[config.mk]
export PLATFORM = asap7
export DESIGN_NAME = inport_ctrl
export DESIGN_NICKNAME = d
export VERILOG_FILES = /design/src/rtl/inport_pkg.sv /design/src/rtl/sync_ff.sv /design/src/rtl/inport_ctrl.sv
export SDC_FILE = /design/constraint.sdc
export NUM_CORES = 1
export LEC_CHECK = 0
export ABC_AREA = 1
export BUFFER_PORTS_ARGS = -buffer_cell BUFx3_ASAP7_75t_R
export CAP_MARGIN = 15
export CELL_PAD_IN_SITES_DETAIL_PLACEMENT = 1
export CELL_PAD_IN_SITES_GLOBAL_PLACEMENT = 2
export CORE_AREA = 1 1 13.1 7.3
export CORNER = TC
export DETAILED_ROUTE_END_ITERATION = 10
export DIE_AREA = 0 0 14.1 8.3
export PLACE_DENSITY_LB_ADDON = 0.1
export SYNTH_ARGS = -nofsm -noshare
export SYNTH_HDL_FRONTEND = slang
export SYNTH_HIERARCHICAL = 1
export SYNTH_MINIMUM_KEEP_SIZE = 0
export SYNTH_SLANG_ARGS = --single-unit
[constraint.sdc]
# times in ps, capacitances in fF
create_clock -name Clock -period 610 [get_ports Clock]
set_clock_uncertainty 15 [all_clocks]
set_input_delay 122 -clock Clock [delete_from_list [all_inputs] [get_ports Clock]]
set_output_delay 122 -clock Clock [all_outputs]
set_load 10 [all_outputs]
[src/rtl/inport_pkg.sv]
// Shared types and status-word layout for the input-port handshake controller.
package inport_pkg;
    typedef enum logic [1:0] {
        IDLE    = 2'd0,
        CAPTURE = 2'd1,
        ACK     = 2'd2,
        ERR     = 2'd3
    } state_t;

    localparam int ST_READY   = 0;
    localparam int ST_ERROR   = 1;
    localparam int ST_CNT_LSB = 8;
endpackage

[src/rtl/sync_ff.sv]
// Multi-flop synchroniser for a single asynchronous input, clearable at reset.
module sync_ff #(
    parameter int STAGES = 2
) (
    input  logic clk,
    input  logic rst_n,
    input  logic d,
    output logic q
);
    logic [STAGES-1:0] ff;

    always_ff @(posedge clk or negedge rst_n) begin
        if (!rst_n) ff <= '0;
        else        ff <= {ff[STAGES-2:0], d};
    end

    assign q = ff[STAGES-1];
endmodule

[src/rtl/inport_ctrl.sv]
// Four-phase device handshake for the input port register: capture strobe,
// ready/back-pressure, ack timeout, transfer count and status word.
module inport_ctrl
    import inport_pkg::*;
#(
    parameter int SYNC_STAGES    = 2,
    parameter int TIMEOUT        = 255,
    parameter int CNT_WIDTH      = 8,
    parameter int DATA_WIDTH_OUT = 32
) (
    input  logic                      Clock,
    input  logic                      Clear,
    input  logic                      DevReq,
    output logic                      DevAck,
    output logic                      Strobe,
    input  logic                      CpuRead,
    input  logic                      IntEn,
    input  logic                      StatusClr,
    output logic                      Ready,
    output logic                      IntReq,
    output logic [DATA_WIDTH_OUT-1:0] StatusOut
);
    localparam logic [15:0] TMO_LAST = 16'(TIMEOUT - 1);

    state_t               state, nxt;
    logic                 req_s;
    logic [15:0]          timer;
    logic [CNT_WIDTH-1:0] count;
    logic                 ready, error, dev_ack, strobe, int_req;

    sync_ff #(.STAGES(SYNC_STAGES)) u_req_sync (
        .clk   (Clock),
        .rst_n (Clear),
        .d     (DevReq),
        .q     (req_s)
    );

    // A stalled device (ready still set) waits in IDLE without an ack.
    always_comb begin
        nxt = state;
        case (state)
            IDLE:    if (req_s && !ready) nxt = CAPTURE;
            CAPTURE: nxt = ACK;
            ACK:     if (!req_s) nxt = IDLE;
                     else if (timer == TMO_LAST) nxt = ERR;
            ERR:     if (!req_s) nxt = IDLE;
            default: nxt = IDLE;
        endcase
    end

    always_ff @(posedge Clock or negedge Clear) begin
        if (!Clear) begin
            state   <= IDLE;
            timer   <= '0;
            count   <= '0;
            ready   <= 1'b0;
            error   <= 1'b0;
            dev_ack <= 1'b0;
            strobe  <= 1'b0;
            int_req <= 1'b0;
        end else begin
            state   <= nxt;
            strobe  <= (nxt == CAPTURE);
            dev_ack <= (nxt == ACK);
            int_req <= ready & IntEn;
            // Capture has priority over a coincident CPU read.
            if (state == CAPTURE) begin
                ready <= 1'b1;
                count <= count + 1'b1;
                timer <= '0;
            end else begin
                if (CpuRead)       ready <= 1'b0;
                if (state == ACK)  timer <= timer + 16'd1;
            end
            if (state == ACK && nxt == ERR) error <= 1'b1;
            else if (StatusClr)             error <= 1'b0;
        end
    end

    always_comb begin
        StatusOut                           = '0;
        StatusOut[ST_READY]                 = ready;
        StatusOut[ST_ERROR]                 = error;
        StatusOut[ST_CNT_LSB +: CNT_WIDTH]  = count;
    end

    assign DevAck = dev_ack;
    assign Strobe = strobe;
    assign Ready  = ready;
    assign IntReq = int_req;
endmodule

==> impl_table.tex, run 1 <==
\begin{tabular}{lr}
\hline
Metric & Value \\
\hline
\multicolumn{2}{l}{\textbf{Critical path}} \\
\quad Crit path required time & 473 ps \\
\quad Crit-path max FO & 3 \\
\quad Startpoint-to-endpoint class of the critical path & flop to output pin \\
\quad Critical Path AT & 195 ps \\
\quad Slack of the worst reg-to-reg path & 304 ps \\
\quad Nature of the critical path startpoint & flop \\
\quad Cells along the critical path & INVx1, BUFx3 \\
\quad Slowest library cell on the worst path & DFFASRHQNx1\_ASAP7\_75t\_R \\
\quad CP endpoint kind & output pin \\
\quad Maximum single-stage delay on the critical path & 74 ps \\
\quad Length in cells of the worst reg-to-reg path & 8 \\
\quad Startpoint of the lowest-slack register-to-register path & state[1] \\
\quad Capturing point of the worst reg2reg path & count[5] \\
\multicolumn{2}{l}{\textbf{Final layout}} \\
\quad Area added between synthesis and finish & 15.4\% \\
\quad Final Net Count & 257 \\
\quad Diodes inserted & 0 \\
\quad Share of post-route cells with drive strength above 1 & 24.2\% \\
\multicolumn{2}{l}{\textbf{Synth}} \\
\quad Arithmetic-cell share of the synthesized area counting full adders, half adders and majority gates & 0\% \\
\quad Netlist area before placement & 27.8 µm² \\
\quad Share of Yosys cell area claimed by the top area cell type & 45.0\% \\
\quad Number of distinct library cells after synthesis & 27 \\
\quad Most numerous cell types in the synthesized netlist & DFFASRHQNx1\_ASAP7\_75t\_R (33), BUFx2\_ASAP7\_75t\_R (25), INVx1\_ASAP7\_75t\_R (24) \\
\quad Top area cells in the synthesized netlist & DFFASRHQNx1\_ASAP7\_75t\_R (45\%), BUFx2\_ASAP7\_75t\_R (6.6\%), NOR2x1\_ASAP7\_75t\_R (6.3\%) \\
\quad Cell type with the highest aggregate area in the netlist & DFFASRHQNx1\_ASAP7\_75t\_R \\
\quad Share of the yosys chip area belonging to registers & 45.0\% \\
\quad Xor and xnor area share after synthesis & 4.62\% \\
\quad Ys async rst share & 100\% \\
\quad Fraction of the mapped netlist area in compound gates & 12.9\% \\
\quad Number of instances in the synthesized netlist & 198 \\
\quad Most common cell in the synthesized netlist & DFFASRHQNx1\_ASAP7\_75t\_R \\
\quad Main combinational cell family by area after synthesis & simple AND/OR/NAND/NOR gates \\
\quad Synthesis-stage register bit count & 33 \\
\quad Synth warn & 33 \\
\quad Syn Area/Cell & 0.140 µm² \\
\quad Primary flip-flop cell chosen by synthesis mapping & DFFASRHQNx1\_ASAP7\_75t\_R \\
\quad Post-synthesis share of cell area spent on and, or, nand and nor gates & 24.9\% \\
\multicolumn{2}{l}{\textbf{STA}} \\
\quad Relative slew slack & 65.3\% \\
\quad Actual slew at the worst max-slew pin & 111 ps \\
\quad Worst hold slack across all endpoints & 36.0 ps \\
\quad Slew Limit Fails & 0 \\
\quad Min Clock Period, post-route & 332 ps \\
\quad Post-route setup TNS & 0 ps \\
\quad Highest attainable clock frequency & 3010 MHz \\
\quad Count of endpoints failing hold in the final timing report & 0 \\
\quad Final period utilization & 54.5\% \\
\quad Setup Viol. Count Final & 0 \\
\quad Unrepaired setup endpoints after global routing & false \\
\multicolumn{2}{l}{\textbf{Power}} \\
\quad Total power divided by cell area & 7630 mW/mm² \\
\quad Maximum vdd ir drop & 0.00239 V \\
\quad Sum of internal, switching and leakage power & 0.245 mW \\
\quad Leakage power summed over all cells & 21.2 nW \\
\multicolumn{2}{l}{\textbf{Global routing}} \\
\quad M3 usage & 8.80\% \\
\quad Largest net degree at the start of global routing & 34 \\
\quad Wire length of the first global-routing pass & 813 µm \\
\quad Grt total ovfl & 0 \\
\quad Number of global-route vias before repair & 1,592 \\
\quad Most Used Layer, Global Route & M2 \\
\quad Global routing usage on M2 & 15.1\% \\
\quad Global-route usage over all layers & 5.82\% \\
\quad Global-route M4 utilization & 2.88\% \\
\multicolumn{2}{l}{\textbf{Clock network}} \\
\quad Clock sinks & 33 \\
\quad Number of buffers on the longest clock path & 2 \\
\quad Post-CTS setup buffers & 0 \\
\quad Total of hold buffers inserted after clock tree synthesis & 0 \\
\quad TritonCTS clock tree & built \\
\quad Worst-Skew Late Latency & 56 ps \\
\quad Total CTS buffers & 5 \\
\quad H-tree levels & 2 \\
\quad Number of instances resized during post-cts repair & 0 \\
\quad Cell at the root of the clock tree & BUFx4\_ASAP7\_75t\_R \\
\quad Clock-pin slew of the registers on the worst-case setup and hold paths & 21 ps \\
\multicolumn{2}{l}{\textbf{Floorplanning}} \\
\quad Starting utilization of the core area & 37.1\% \\
\quad Cell Rows & 23 \\
\quad Core Box Area & 74.8 µm² \\
\quad Floorplan die height & 8.30 µm \\
\quad I/O pin cnt & 42 \\
\quad Die footprint & 117 µm² \\
\quad Width of the die & 14.1 µm \\
\multicolumn{2}{l}{\textbf{Min path}} \\
\quad Hold path startpoint & u\_req\_sync/ff[0] \\
\quad Worst hold path depth & 1 \\
\quad End point of the most critical hold path & u\_req\_sync/ff[1] \\
\quad Path class of the lowest-slack min-delay path & flop to flop \\
\multicolumn{2}{l}{\textbf{Run status}} \\
\quad Outcome & completed \\
\multicolumn{2}{l}{\textbf{Detailed routing}} \\
\quad Number of detailed-routing iterations run before antenna repair & 3 \\
\quad Post-route antenna net violation count & 0 \\
\quad WL M4 & 44 µm \\
\quad Post-route M2 wirelength & 248 µm \\
\quad Total length of routed wires & 508 µm \\
\quad Number of vias per cell after detailed routing & 5.58 \\
\quad Routed len/inst & 1.70 µm \\
\quad Detailed router's first-iteration violation count & 10 \\
\quad Routed length on M3 & 196 µm \\
\quad Total number of vias & 1,662 \\
\quad DRC & 0 \\
\multicolumn{2}{l}{\textbf{Place}} \\
\quad Port Buffer Count & 19 \\
\quad Final HPWL DP & 392 µm \\
\quad GP Congestion & 0.480 \\
\multicolumn{2}{l}{\textbf{Flow run}} \\
\quad Max cap viols & 0 \\
\hline
\end{tabular}
-- layer usage --
metal	vias up	share of wire, %
M7	-	0
M6	0	0
M5	0	3.7
M4	28	8.7
M3	80	39
M2	911	49
M1	643	-
-- layout by cell type, fill, tap and decap left out, types with 2 or more instances in the layout --
master	count
OAI21x1_ASAP7_75t_R	9
BUFx3_ASAP7_75t_R	19
AND2x2_ASAP7_75t_R	5
NOR2x2_ASAP7_75t_R	5
AO21x1_ASAP7_75t_R	10
INVx1_ASAP7_75t_R	24
INVx2_ASAP7_75t_R	3
TIELOx1_ASAP7_75t_R	22
NAND2x2_ASAP7_75t_R	3
NAND3x1_ASAP7_75t_R	2
OAI22x1_ASAP7_75t_R	2
OR3x1_ASAP7_75t_R	3
AND4x1_ASAP7_75t_R	3
OA21x2_ASAP7_75t_R	5
TIEHIx1_ASAP7_75t_R	33
DFFASRHQNx1_ASAP7_75t_R	33
NOR2x1_ASAP7_75t_R	20
AOI21x1_ASAP7_75t_R	5
INVx3_ASAP7_75t_R	4
NOR3x1_ASAP7_75t_R	5
AND3x1_ASAP7_75t_R	5
XOR2x2_ASAP7_75t_R	8
NAND2x1_ASAP7_75t_R	13
BUFx4_ASAP7_75t_R	5
-- power by group --
group | total, mW | leakage [nW] | internal, mW | switching [mW]
clock network | 0.0451 | 0.981 | 0.0225 | 0.0226
registers | 0.0812 | 5.04 | 0.0638 | 0.0174
logic | 0.118 | 15.1 | 0.0355 | 0.0829
total | 0.245 | 21.2 | 0.122 | 0.123
-- cell type report --
type	instances	area, µm²
multi-input combinational	106	11.8
tap	46	1.34
sequential	33	12.5
clock buffer	7	0.758
inverter	31	1.53
tie	55	2.41
clock inverter	1	0.0729
timing repair buffer	19	1.66
fill	492	42.7
-- cell families (layout without fill, tap and decap cells) --
group / count (synthesis) / count (layout)
AO/OA/AOI/OAI: 33 / 33
XOR/XNOR: 8 / 8
buffers and inverters: 56 / 58
flip-flops: 33 / 33
other: 3 / 55
AND/OR/NAND/NOR: 65 / 65
-- stage by stage --
step | setup slack [ps] | instances | area [µm²] | util, %
finish | 278 | 298 | 32.1 | 42.9
global route | 268 | 298 | 32.1 | 42.9
CTS | 274 | 298 | 32.1 | 42.9
detailed placement | 302 | 290 | 31.2 | 41.8
global placement | 310 | 290 | 31.2 | 41.8
floorplan | 297 | 250 | 30.0 | -
-- registers in the layout, summed over array words and instances, names as in the netlist --
signal / flops
u_req_sync/ff: 2
DevAck: 1
Ready: 1
IntReq: 1
error: 1
state: 2
Strobe: 1
count: 8
timer: 16
-- how the worst max path moves through the flow --
stage                     slack, ps       endpoint  startpoint
after CTS                       274  StatusOut[14]    count[6]
after detailed placement        302       count[5]    state[1]
after global placement          310       count[5]    state[1]
after floorplan                 297   StatusOut[0]       Ready
after global routing            268  StatusOut[14]    count[6]
final                           278  StatusOut[14]    count[6]
-- critical path, delay by kind of cell (launching register included) --
kind / cells / cell delay, ps
buffers and inverters: 2 / 64
flip-flops: 1 / 74
(Power assumes the default switching activity.)
==> inputs of run 2 (changes only) <==
--- a/config.mk
+++ b/config.mk
@@ -10,10 +10,10 @@
 export CAP_MARGIN = 15
 export CELL_PAD_IN_SITES_DETAIL_PLACEMENT = 1
 export CELL_PAD_IN_SITES_GLOBAL_PLACEMENT = 2
-export CORE_AREA = 1 1 13.1 7.3
+export CORE_AREA = 1 1 13.4 7.5
 export CORNER = TC
 export DETAILED_ROUTE_END_ITERATION = 10
-export DIE_AREA = 0 0 14.1 8.3
+export DIE_AREA = 0 0 14.4 8.5
 export PLACE_DENSITY_LB_ADDON = 0.1
 export SYNTH_ARGS = -nofsm -noshare
 export SYNTH_HDL_FRONTEND = slang
==> constraint.sdc (replaced) <==
# times in ps, capacitances in fF
create_clock -name Clock -period 340 [get_ports Clock]
set_clock_uncertainty 15 [all_clocks]
set_input_delay 68 -clock Clock [delete_from_list [all_inputs] [get_ports Clock]]
set_output_delay 68 -clock Clock [all_outputs]
set_load 10 [all_outputs]
==> run 2 against run 1 <==
Sequential power increased by 79%. Power increased by 80%. Global-route usage decreased by 0.44 points. Final cell count increased by 1.0%. Clock-buffer cell count unchanged. First-iteration DRC count increased to 5.0 times the previous value. Hold slack got worse by 32 ps. Largest cell class unchanged. Largest power group unchanged.
==> impl_table.tex, run 2 (synthesis gave the netlist of run 1 again) <==
\begin{tabular}{lr}
\hline
Metric & Value \\
\hline
\multicolumn{2}{l}{\textbf{Final layout}} \\
\quad Final cell utilization of the core & 42.1\% (was 42.9\%) \\
\quad Biggest register & timer (unchanged) \\
\quad Largest registers & timer: 16 flops, count: 8 flops (unchanged) \\
\quad Share of post-route cells with drive strength above 1 & 25.1\% (was 24.2\%) \\
\quad Most frequent cells in the layout & DFFASRHQNx1\_ASAP7\_75t\_R (33), TIEHIx1\_ASAP7\_75t\_R (33), INVx1\_ASAP7\_75t\_R (24), TIELOx1\_ASAP7\_75t\_R (22) (was DFFASRHQNx1\_ASAP7\_75t\_R (33), TIEHIx1\_ASAP7\_75t\_R (33), INVx1\_ASAP7\_75t\_R (24), TIELOx1\_ASAP7\_75t\_R (22), NOR2x1\_ASAP7\_75t\_R (20)) \\
\quad Diodes inserted & 0 (unchanged) \\
\quad Post-route cell area & 32.3 µm² (was 32.1 µm²) \\
\quad Flip-flop count of the largest register after layout & 16 (unchanged) \\
\quad Count of non-filler cells in the finished layout & 301 (was 298) \\
\quad Final Net Count & 260 (was 257) \\
\quad Area added between synthesis and finish & 16.3\% (was 15.4\%) \\
\multicolumn{2}{l}{\textbf{STA}} \\
\quad Actual slew at the worst max-slew pin & 107 ps (was 111 ps) \\
\quad Final period utilization & 85.6\% \\
\quad Setup slack of the critical path after layout & 49.1 ps (was 278 ps) \\
\quad Count of endpoints failing hold in the final timing report & 0 (unchanged) \\
\quad Highest attainable clock frequency & 3440 MHz \\
\quad Setup Viol. Count Final & 0 (unchanged) \\
\quad Min Clock Period, post-route & 291 ps \\
\quad Relative slew slack & 66.7\% (was 65.3\%) \\
\quad Post-route setup TNS & 0 ps (unchanged) \\
\quad Unrepaired setup endpoints after global routing & false (unchanged) \\
\quad Slew Limit Fails & 0 (unchanged) \\
\multicolumn{2}{l}{\textbf{Critical path}} \\
\quad Startpoint of the lowest-slack register-to-register path & state[0] (was state[1]) \\
\quad Cells along the critical path & INVx4, NOR2x2, INVx1, NOR2x1, NAND2x1, OAI21x1 (was INVx1, BUFx3) \\
\quad Capturing point of the worst reg2reg path & timer[11] (was count[5]) \\
\quad CP endpoint kind & flop (was output pin) \\
\quad Slack of the worst reg-to-reg path & 49 ps (was 304 ps) \\
\quad Startpoint-to-endpoint class of the critical path & flop to flop (was flop to output pin) \\
\quad Critical Path AT & 328 ps (was 195 ps) \\
\quad Length in cells of the worst reg-to-reg path & 6 (was 8) \\
\quad Slowest library cell on the worst path & DFFASRHQNx1\_ASAP7\_75t\_R (unchanged) \\
\quad Nature of the critical path startpoint & flop (unchanged) \\
\quad Maximum single-stage delay on the critical path & 89 ps (was 74 ps) \\
\quad Crit path required time & 377 ps (was 473 ps) \\
\quad Crit-path max FO & 9 (was 3) \\
\multicolumn{2}{l}{\textbf{Global routing}} \\
\quad Grt total ovfl & 0 (unchanged) \\
\quad Largest net degree at the start of global routing & 34 (unchanged) \\
\quad Number of global-route vias before repair & 1,536 (was 1,592) \\
\quad Wire length of the first global-routing pass & 801 µm (was 813 µm) \\
\quad Global-route usage over all layers & 5.39\% (was 5.82\%) \\
\multicolumn{2}{l}{\textbf{Min path}} \\
\quad Worst hold path depth & 2 (was 1) \\
\quad End point of the most critical hold path & Ready (was u\_req\_sync/ff[1]) \\
\quad Hold path startpoint & CpuRead (was u\_req\_sync/ff[0]) \\
\quad Path class of the lowest-slack min-delay path & primary input to flop (was flop to flop) \\
\multicolumn{2}{l}{\textbf{Detailed routing}} \\
\quad Number of vias per cell after detailed routing & 5.70 (was 5.58) \\
\quad Routed length on M3 & 188 µm (was 196 µm) \\
\quad Post-route antenna net violation count & 0 (unchanged) \\
\quad Total number of vias & 1,717 (was 1,662) \\
\quad DRC & 0 (unchanged) \\
\quad Total length of routed wires & 514 µm (was 508 µm) \\
\quad Routed len/inst & 1.71 µm (was 1.70 µm) \\
\quad Post-route M2 wirelength & 266 µm (was 248 µm) \\
\quad Detailed router's first-iteration violation count & 50 (was 10) \\
\quad Number of detailed-routing iterations run before antenna repair & 2 (was 3) \\
\quad WL M4 & 38 µm (was 44 µm) \\
\multicolumn{2}{l}{\textbf{Floorplanning}} \\
\quad Width of the die & 14.4 µm (was 14.1 µm) \\
\quad Core Box Area & 76.8 µm² (was 74.8 µm²) \\
\quad Die footprint & 122 µm² (was 117 µm²) \\
\quad Cell Rows & 23 (unchanged) \\
\quad I/O pin cnt & 42 (unchanged) \\
\quad Floorplan die height & 8.50 µm (was 8.30 µm) \\
\quad Starting utilization of the core area & 36.2\% (was 37.1\%) \\
\multicolumn{2}{l}{\textbf{Place}} \\
\quad Port Buffer Count & 19 (unchanged) \\
\quad Placement-stage worst setup slack & 49.5 ps (was 302 ps) \\
\quad Instance count after placement with tap cells included & 291 (was 290) \\
\quad Final HPWL DP & 406 µm (was 392 µm) \\
\quad GP Congestion & 0.505 (was 0.480) \\
\quad Post-place instance area & 31.3 µm² (was 31.2 µm²) \\
\multicolumn{2}{l}{\textbf{Power}} \\
\quad Leakage power summed over all cells & 21.4 nW (was 21.2 nW) \\
\quad Maximum vdd ir drop & 0.00436 V (was 0.00239 V) \\
\quad Total power divided by cell area & 13,700 mW/mm² (was 7630 mW/mm²) \\
\multicolumn{2}{l}{\textbf{Run status}} \\
\quad Outcome & completed (unchanged) \\
\multicolumn{2}{l}{\textbf{Clock network}} \\
\quad H-tree levels & 2 (unchanged) \\
\quad Worst-Skew Late Latency & 55 ps (was 56 ps) \\
\quad TritonCTS clock tree & built (unchanged) \\
\quad Cell at the root of the clock tree & BUFx4\_ASAP7\_75t\_R (unchanged) \\
\quad Clock-pin slew of the registers on the worst-case setup and hold paths & 22 ps (was 21 ps) \\
\quad Total CTS buffers & 5 (unchanged) \\
\quad Number of buffers on the longest clock path & 2 (unchanged) \\
\quad Post-CTS setup buffers & 0 (unchanged) \\
\quad Clock sinks & 33 (unchanged) \\
\multicolumn{2}{l}{\textbf{Flow run}} \\
\quad Max cap viols & 0 (unchanged) \\
\hline
\end{tabular}
run 2: cell count changes in the layout (fill, tap and decap cells not counted):
cell               change
BUFx2_ASAP7_75t_R      +2
BUFx3_ASAP7_75t_R      +1
run 2: where the power goes:
group	internal (mW)	switching, mW
clock network	0.0404	0.0398
logic	0.0657	0.150
registers	0.114	0.0306
run 2: layer usage:
layer | part of all wire [%] | GRT usage, %
M7 | 0 | 0
M6 | 0 | 0
M5 | 4.1 | 1.49
M4 | 7.4 | 2.69
M3 | 37 | 8.03
M2 | 52 | 14.3
run 2: timing repair:
item                                   CTS  global route
endpoints found under the hold margin    1             1
hold buffers                             1             1
gates resized for setup                  0             0
run 2: stage by stage:
stage	hold WS [ps]	total power [mW]
CTS	1.17	0.445
global placement	36.8	0.365
floorplan	31.8	0.328
global route	1.32	0.458
finish	3.69	0.441
detailed placement	36.9	0.365
run 2: final cells by class:
type / instances / area, µm²
fill: 487 / 44.5
sequential: 33 / 12.5
multi-input combinational: 106 / 11.8
tie: 55 / 2.41
timing repair buffer: 22 / 1.90
inverter: 31 / 1.53
tap: 46 / 1.34
clock buffer: 7 / 0.758
clock inverter: 1 / 0.0729
run 2: worst max path at each step:
| stage | from | cells past startpoint | slack [ps] | endpoint |
|---|---|---|---|---|
| CTS | state[0] | 6 | 48 | timer[11] |
| global route | state[0] | 6 | 38 | timer[11] |
| floorplan | state[1] | 8 | 75 | count[5] |
| global placement | state[0] | 5 | 48 | timer[11] |
| detailed placement | state[0] | 5 | 50 | timer[11] |
| finish | state[0] | 6 | 49 | timer[11] |
run 2: critical path, delay by kind of cell, from the launching register on:
kind                   cells  cell delay [ps]
buffers and inverters      2               74
AOI/OAI and AO/OA          1               14
and+or+nand+nor            3               91
DFF                        1               89
==> inputs of run 3 (changes only) <==
--- a/config.mk
+++ b/config.mk
@@ -10,10 +10,10 @@
 export CAP_MARGIN = 15
 export CELL_PAD_IN_SITES_DETAIL_PLACEMENT = 1
 export CELL_PAD_IN_SITES_GLOBAL_PLACEMENT = 2
-export CORE_AREA = 1 1 13.4 7.5
+export CORE_AREA = 1 1 13.1 7.3
 export CORNER = TC
 export DETAILED_ROUTE_END_ITERATION = 10
-export DIE_AREA = 0 0 14.4 8.5
+export DIE_AREA = 0 0 14.1 8.3
 export PLACE_DENSITY_LB_ADDON = 0.1
 export SYNTH_ARGS = -nofsm -noshare
 export SYNTH_HDL_FRONTEND = slang
==> constraint.sdc (replaced) <==
# times in ps, capacitances in fF
create_clock -name Clock -period 350 [get_ports Clock]
set_clock_uncertainty 15 [all_clocks]
set_input_delay 70 -clock Clock [delete_from_list [all_inputs] [get_ports Clock]]
set_output_delay 70 -clock Clock [all_outputs]
set_load 10 [all_outputs]
==> run 3 against run 2 <==
Final cell count fell by 0.33%. Critical endpoint is now timer[6]. Final area decreased by 0.23%. Setup slack better by 14 ps. Core utilization increased by 1.0 points. Sequential share of layout area rose by 0.088 points. Global-route usage is 0.50 points higher. Via count is 1.4% lower. Combinational power decreased by 3%. Non-clock buffer count is 1 lower. Flip-flop and latch count stayed put.
==> impl_table.tex, run 3 (synthesis gave the netlist of run 1 again) <==
\begin{tabular}{lr}
\hline
Metric & Value \\
\hline
\multicolumn{2}{l}{\textbf{STA}} \\
\quad Count of endpoints failing hold in the final timing report & 0 (unchanged) \\
\quad Final period utilization & 81.9\% (was 85.6\%) \\
\quad Min Clock Period, post-route & 287 ps (was 291 ps) \\
\quad Highest attainable clock frequency & 3490 MHz (was 3440 MHz) \\
\quad Unrepaired setup endpoints after global routing & false (unchanged) \\
\quad Relative slew slack & 67.5\% (was 66.7\%) \\
\quad Actual slew at the worst max-slew pin & 104 ps (was 107 ps) \\
\quad Setup Viol. Count Final & 0 (unchanged) \\
\quad Post-route setup TNS & 0 ps (unchanged) \\
\quad Slew Limit Fails & 0 (unchanged) \\
\multicolumn{2}{l}{\textbf{Floorplanning}} \\
\quad Core Box Area & 74.8 µm² (was 76.8 µm²) \\
\quad Cell Rows & 23 (unchanged) \\
\quad Floorplan die height & 8.30 µm (was 8.50 µm) \\
\quad Starting utilization of the core area & 37.1\% (was 36.2\%) \\
\quad Die footprint & 117 µm² (was 122 µm²) \\
\quad Width of the die & 14.1 µm (was 14.4 µm) \\
\quad I/O pin cnt & 42 (unchanged) \\
\multicolumn{2}{l}{\textbf{Clock network}} \\
\quad Worst-Skew Late Latency & 55 ps (about the same) \\
\quad Post-CTS setup buffers & 0 (unchanged) \\
\quad H-tree levels & 2 (unchanged) \\
\quad Number of instances resized during post-cts repair & 0 (unchanged) \\
\quad Cell at the root of the clock tree & BUFx4\_ASAP7\_75t\_R (unchanged) \\
\quad TritonCTS clock tree & built (unchanged) \\
\quad Clock sinks & 33 (unchanged) \\
\quad Clock-pin slew of the registers on the worst-case setup and hold paths & 22 ps (about the same) \\
\quad Number of buffers on the longest clock path & 2 (unchanged) \\
\quad Total CTS buffers & 5 (unchanged) \\
\multicolumn{2}{l}{\textbf{Final layout}} \\
\quad Largest registers & timer: 16 flops, count: 8 flops (unchanged) \\
\quad Most frequent cells in the layout & DFFASRHQNx1\_ASAP7\_75t\_R (33), TIEHIx1\_ASAP7\_75t\_R (33), INVx1\_ASAP7\_75t\_R (24), TIELOx1\_ASAP7\_75t\_R (22) (unchanged) \\
\quad Area added between synthesis and finish & 16.0\% (was 16.3\%) \\
\quad Biggest register & timer (unchanged) \\
\quad Diodes inserted & 0 (unchanged) \\
\quad Flip-flop count of the largest register after layout & 16 (unchanged) \\
\quad Share of post-route cells with drive strength above 1 & 24.8\% (was 25.1\%) \\
\quad Post-route cell area & 32.2 µm² (was 32.3 µm²) \\
\quad Final Net Count & 259 (was 260) \\
\multicolumn{2}{l}{\textbf{Critical path}} \\
\quad Nature of the critical path startpoint & flop (unchanged) \\
\quad Slowest library cell on the worst path & DFFASRHQNx1\_ASAP7\_75t\_R (unchanged) \\
\quad Startpoint of the lowest-slack register-to-register path & state[1] (was state[0]) \\
\quad Slack of the worst reg-to-reg path & 63 ps (was 49 ps) \\
\quad Cells along the critical path & INVx3, NOR2x2, BUFx3, INVx1, AO21x1, AND2x2 (was INVx4, NOR2x2, INVx1, NOR2x1, NAND2x1, OAI21x1) \\
\quad Capturing point of the worst reg2reg path & timer[6] (was timer[11]) \\
\quad CP endpoint kind & flop (unchanged) \\
\quad Crit path required time & 374 ps (was 377 ps) \\
\quad Startpoint-to-endpoint class of the critical path & flop to flop (unchanged) \\
\quad Length in cells of the worst reg-to-reg path & 6 (unchanged) \\
\quad Crit-path max FO & 13 (was 9) \\
\quad Critical Path AT & 310 ps (was 328 ps) \\
\quad Maximum single-stage delay on the critical path & 92 ps (was 89 ps) \\
\multicolumn{2}{l}{\textbf{Detailed routing}} \\
\quad Total number of vias & 1,693 (was 1,717) \\
\quad Detailed router's first-iteration violation count & 35 (was 50) \\
\quad Total length of routed wires & 513 µm (was 514 µm) \\
\quad Routed len/inst & 1.71 µm (about the same) \\
\quad Number of detailed-routing iterations run before antenna repair & 3 (was 2) \\
\quad Number of vias per cell after detailed routing & 5.64 (was 5.70) \\
\quad DRC & 0 (unchanged) \\
\quad Post-route M2 wirelength & 274 µm (was 266 µm) \\
\quad Post-route antenna net violation count & 0 (unchanged) \\
\quad WL M4 & 40 µm (was 38 µm) \\
\quad Routed length on M3 & 179 µm (was 188 µm) \\
\multicolumn{2}{l}{\textbf{Global routing}} \\
\quad Largest net degree at the start of global routing & 34 (unchanged) \\
\quad Number of global-route vias before repair & 1,569 (was 1,536) \\
\quad Wire length of the first global-routing pass & 829 µm (was 801 µm) \\
\quad Global-route usage over all layers & 5.89\% (was 5.39\%) \\
\quad Grt total ovfl & 0 (unchanged) \\
\multicolumn{2}{l}{\textbf{Flow run}} \\
\quad Max cap viols & 0 (unchanged) \\
\multicolumn{2}{l}{\textbf{Min path}} \\
\quad Hold path startpoint & StatusClr (was CpuRead) \\
\quad Path class of the lowest-slack min-delay path & primary input to flop (unchanged) \\
\quad Worst hold path depth & 2 (unchanged) \\
\quad End point of the most critical hold path & error (was Ready) \\
\multicolumn{2}{l}{\textbf{Power}} \\
\quad Proportion of power drawn by the clock network & 18.2\% (about the same) \\
\quad Leakage power summed over all cells & 21.4 nW (about the same) \\
\quad Internal Dissipation & 0.214 mW (was 0.221 mW) \\
\quad Maximum vdd ir drop & 0.00426 V (was 0.00436 V) \\
\quad Seq pwr share & 33.0\% (was 32.9\%) \\
\quad Power dissipated by switching net loads & 0.213 mW (was 0.220 mW) \\
\quad Switching share of power & 49.9\% (was 50.0\%) \\
\quad Total power divided by cell area & 13,300 mW/mm² (was 13,700 mW/mm²) \\
\quad Sum of internal, switching and leakage power & 0.427 mW (was 0.441 mW) \\
\quad Comb power frac & 48.8\% (was 48.9\%) \\
\multicolumn{2}{l}{\textbf{Place}} \\
\quad Port Buffer Count & 19 (unchanged) \\
\quad Post-place instance area & 31.3 µm² (unchanged) \\
\quad Final HPWL DP & 392 µm (was 406 µm) \\
\quad GP Congestion & 0.519 (was 0.505) \\
\multicolumn{2}{l}{\textbf{Run status}} \\
\quad Outcome & completed (unchanged) \\
\hline
\end{tabular}
run 3: changes by cell type in the layout (fill, tap and decap cells not counted):
cell,previous run,this run
BUFx2_ASAP7_75t_R,3,2
run 3: power groups by stage:
stage / Sequential, mW / Combinational, mW / Clock, mW
final: 0.141 / 0.209 / 0.0778
after detailed placement: 0.144 / 0.209 / 0
after CTS: 0.141 / 0.210 / 0.0802
after floorplan: 0.141 / 0.178 / 0
after global routing: 0.142 / 0.217 / 0.0837
after global placement: 0.144 / 0.209 / 0
run 3: worst max-delay path by stage:
| stage | start | endpoint | slack, ps | cells past startpoint |
|---|---|---|---|---|
| 2_1_floorplan | state[1] | count[5] | 85 | 8 |
| 3_3_place_gp | state[0] | timer[11] | 71 | 5 |
| 3_5_place_dp | state[0] | timer[11] | 67 | 5 |
| 4_1_cts | state[0] | timer[11] | 65 | 6 |
| 5_1_grt | state[1] | timer[6] | 54 | 6 |
| 6_report | state[1] | timer[6] | 63 | 6 |
run 3: final cells by class:
class | instances | area [µm²]
clock inverters | 1 | 0.0729
inverters | 31 | 1.53
fillers | 505 | 42.6
flip-flops and latches | 33 | 12.5
repair buffers | 21 | 1.82
multi-input cells | 106 | 11.8
clock buffers | 7 | 0.758
well taps | 46 | 1.34
tie cells | 55 | 2.41
run 3: repair_timing:
item	CTS	global route
endpoints found under the setup margin	0	0
endpoints found under the hold margin	1	0
hold buffers	1	0
run 3: worst max-delay path, delay by kind of cell, from the launching register on:
kind            cells  cell delay, ps
buf+inv             3              98
flops               1              92
compound gates      1              26
simple gates        2              35
run 3: metal layers:
layer / track usage (%) / part of all wire, % / vias up
M3: 8.12 / 35 / 74
M5: 1.68 / 3.3 / 0
M2: 16.4 / 53 / 945
M7: 0 / 0 / -
M4: 3.16 / 7.8 / 27
M1: - / - / 647
M6: 0 / 0 / 0
run 3: through the flow:
| step | cells | util (%) | hold WS (ps) | setup slack, ps |
|---|---|---|---|---|
| 2_1_floorplan | 250 | - | 33.8 | 84.6 |
| 3_3_place_gp | 291 | 41.9 | 37.3 | 71.5 |
| 3_5_place_dp | 291 | 41.9 | 37.5 | 66.9 |
| 4_1_cts | 300 | 43.1 | 3.50 | 64.7 |
| 5_1_grt | 300 | 43.1 | 1.79 | 54.4 |
| 6_report | 300 | 43.1 | 4.98 | 63.3 |
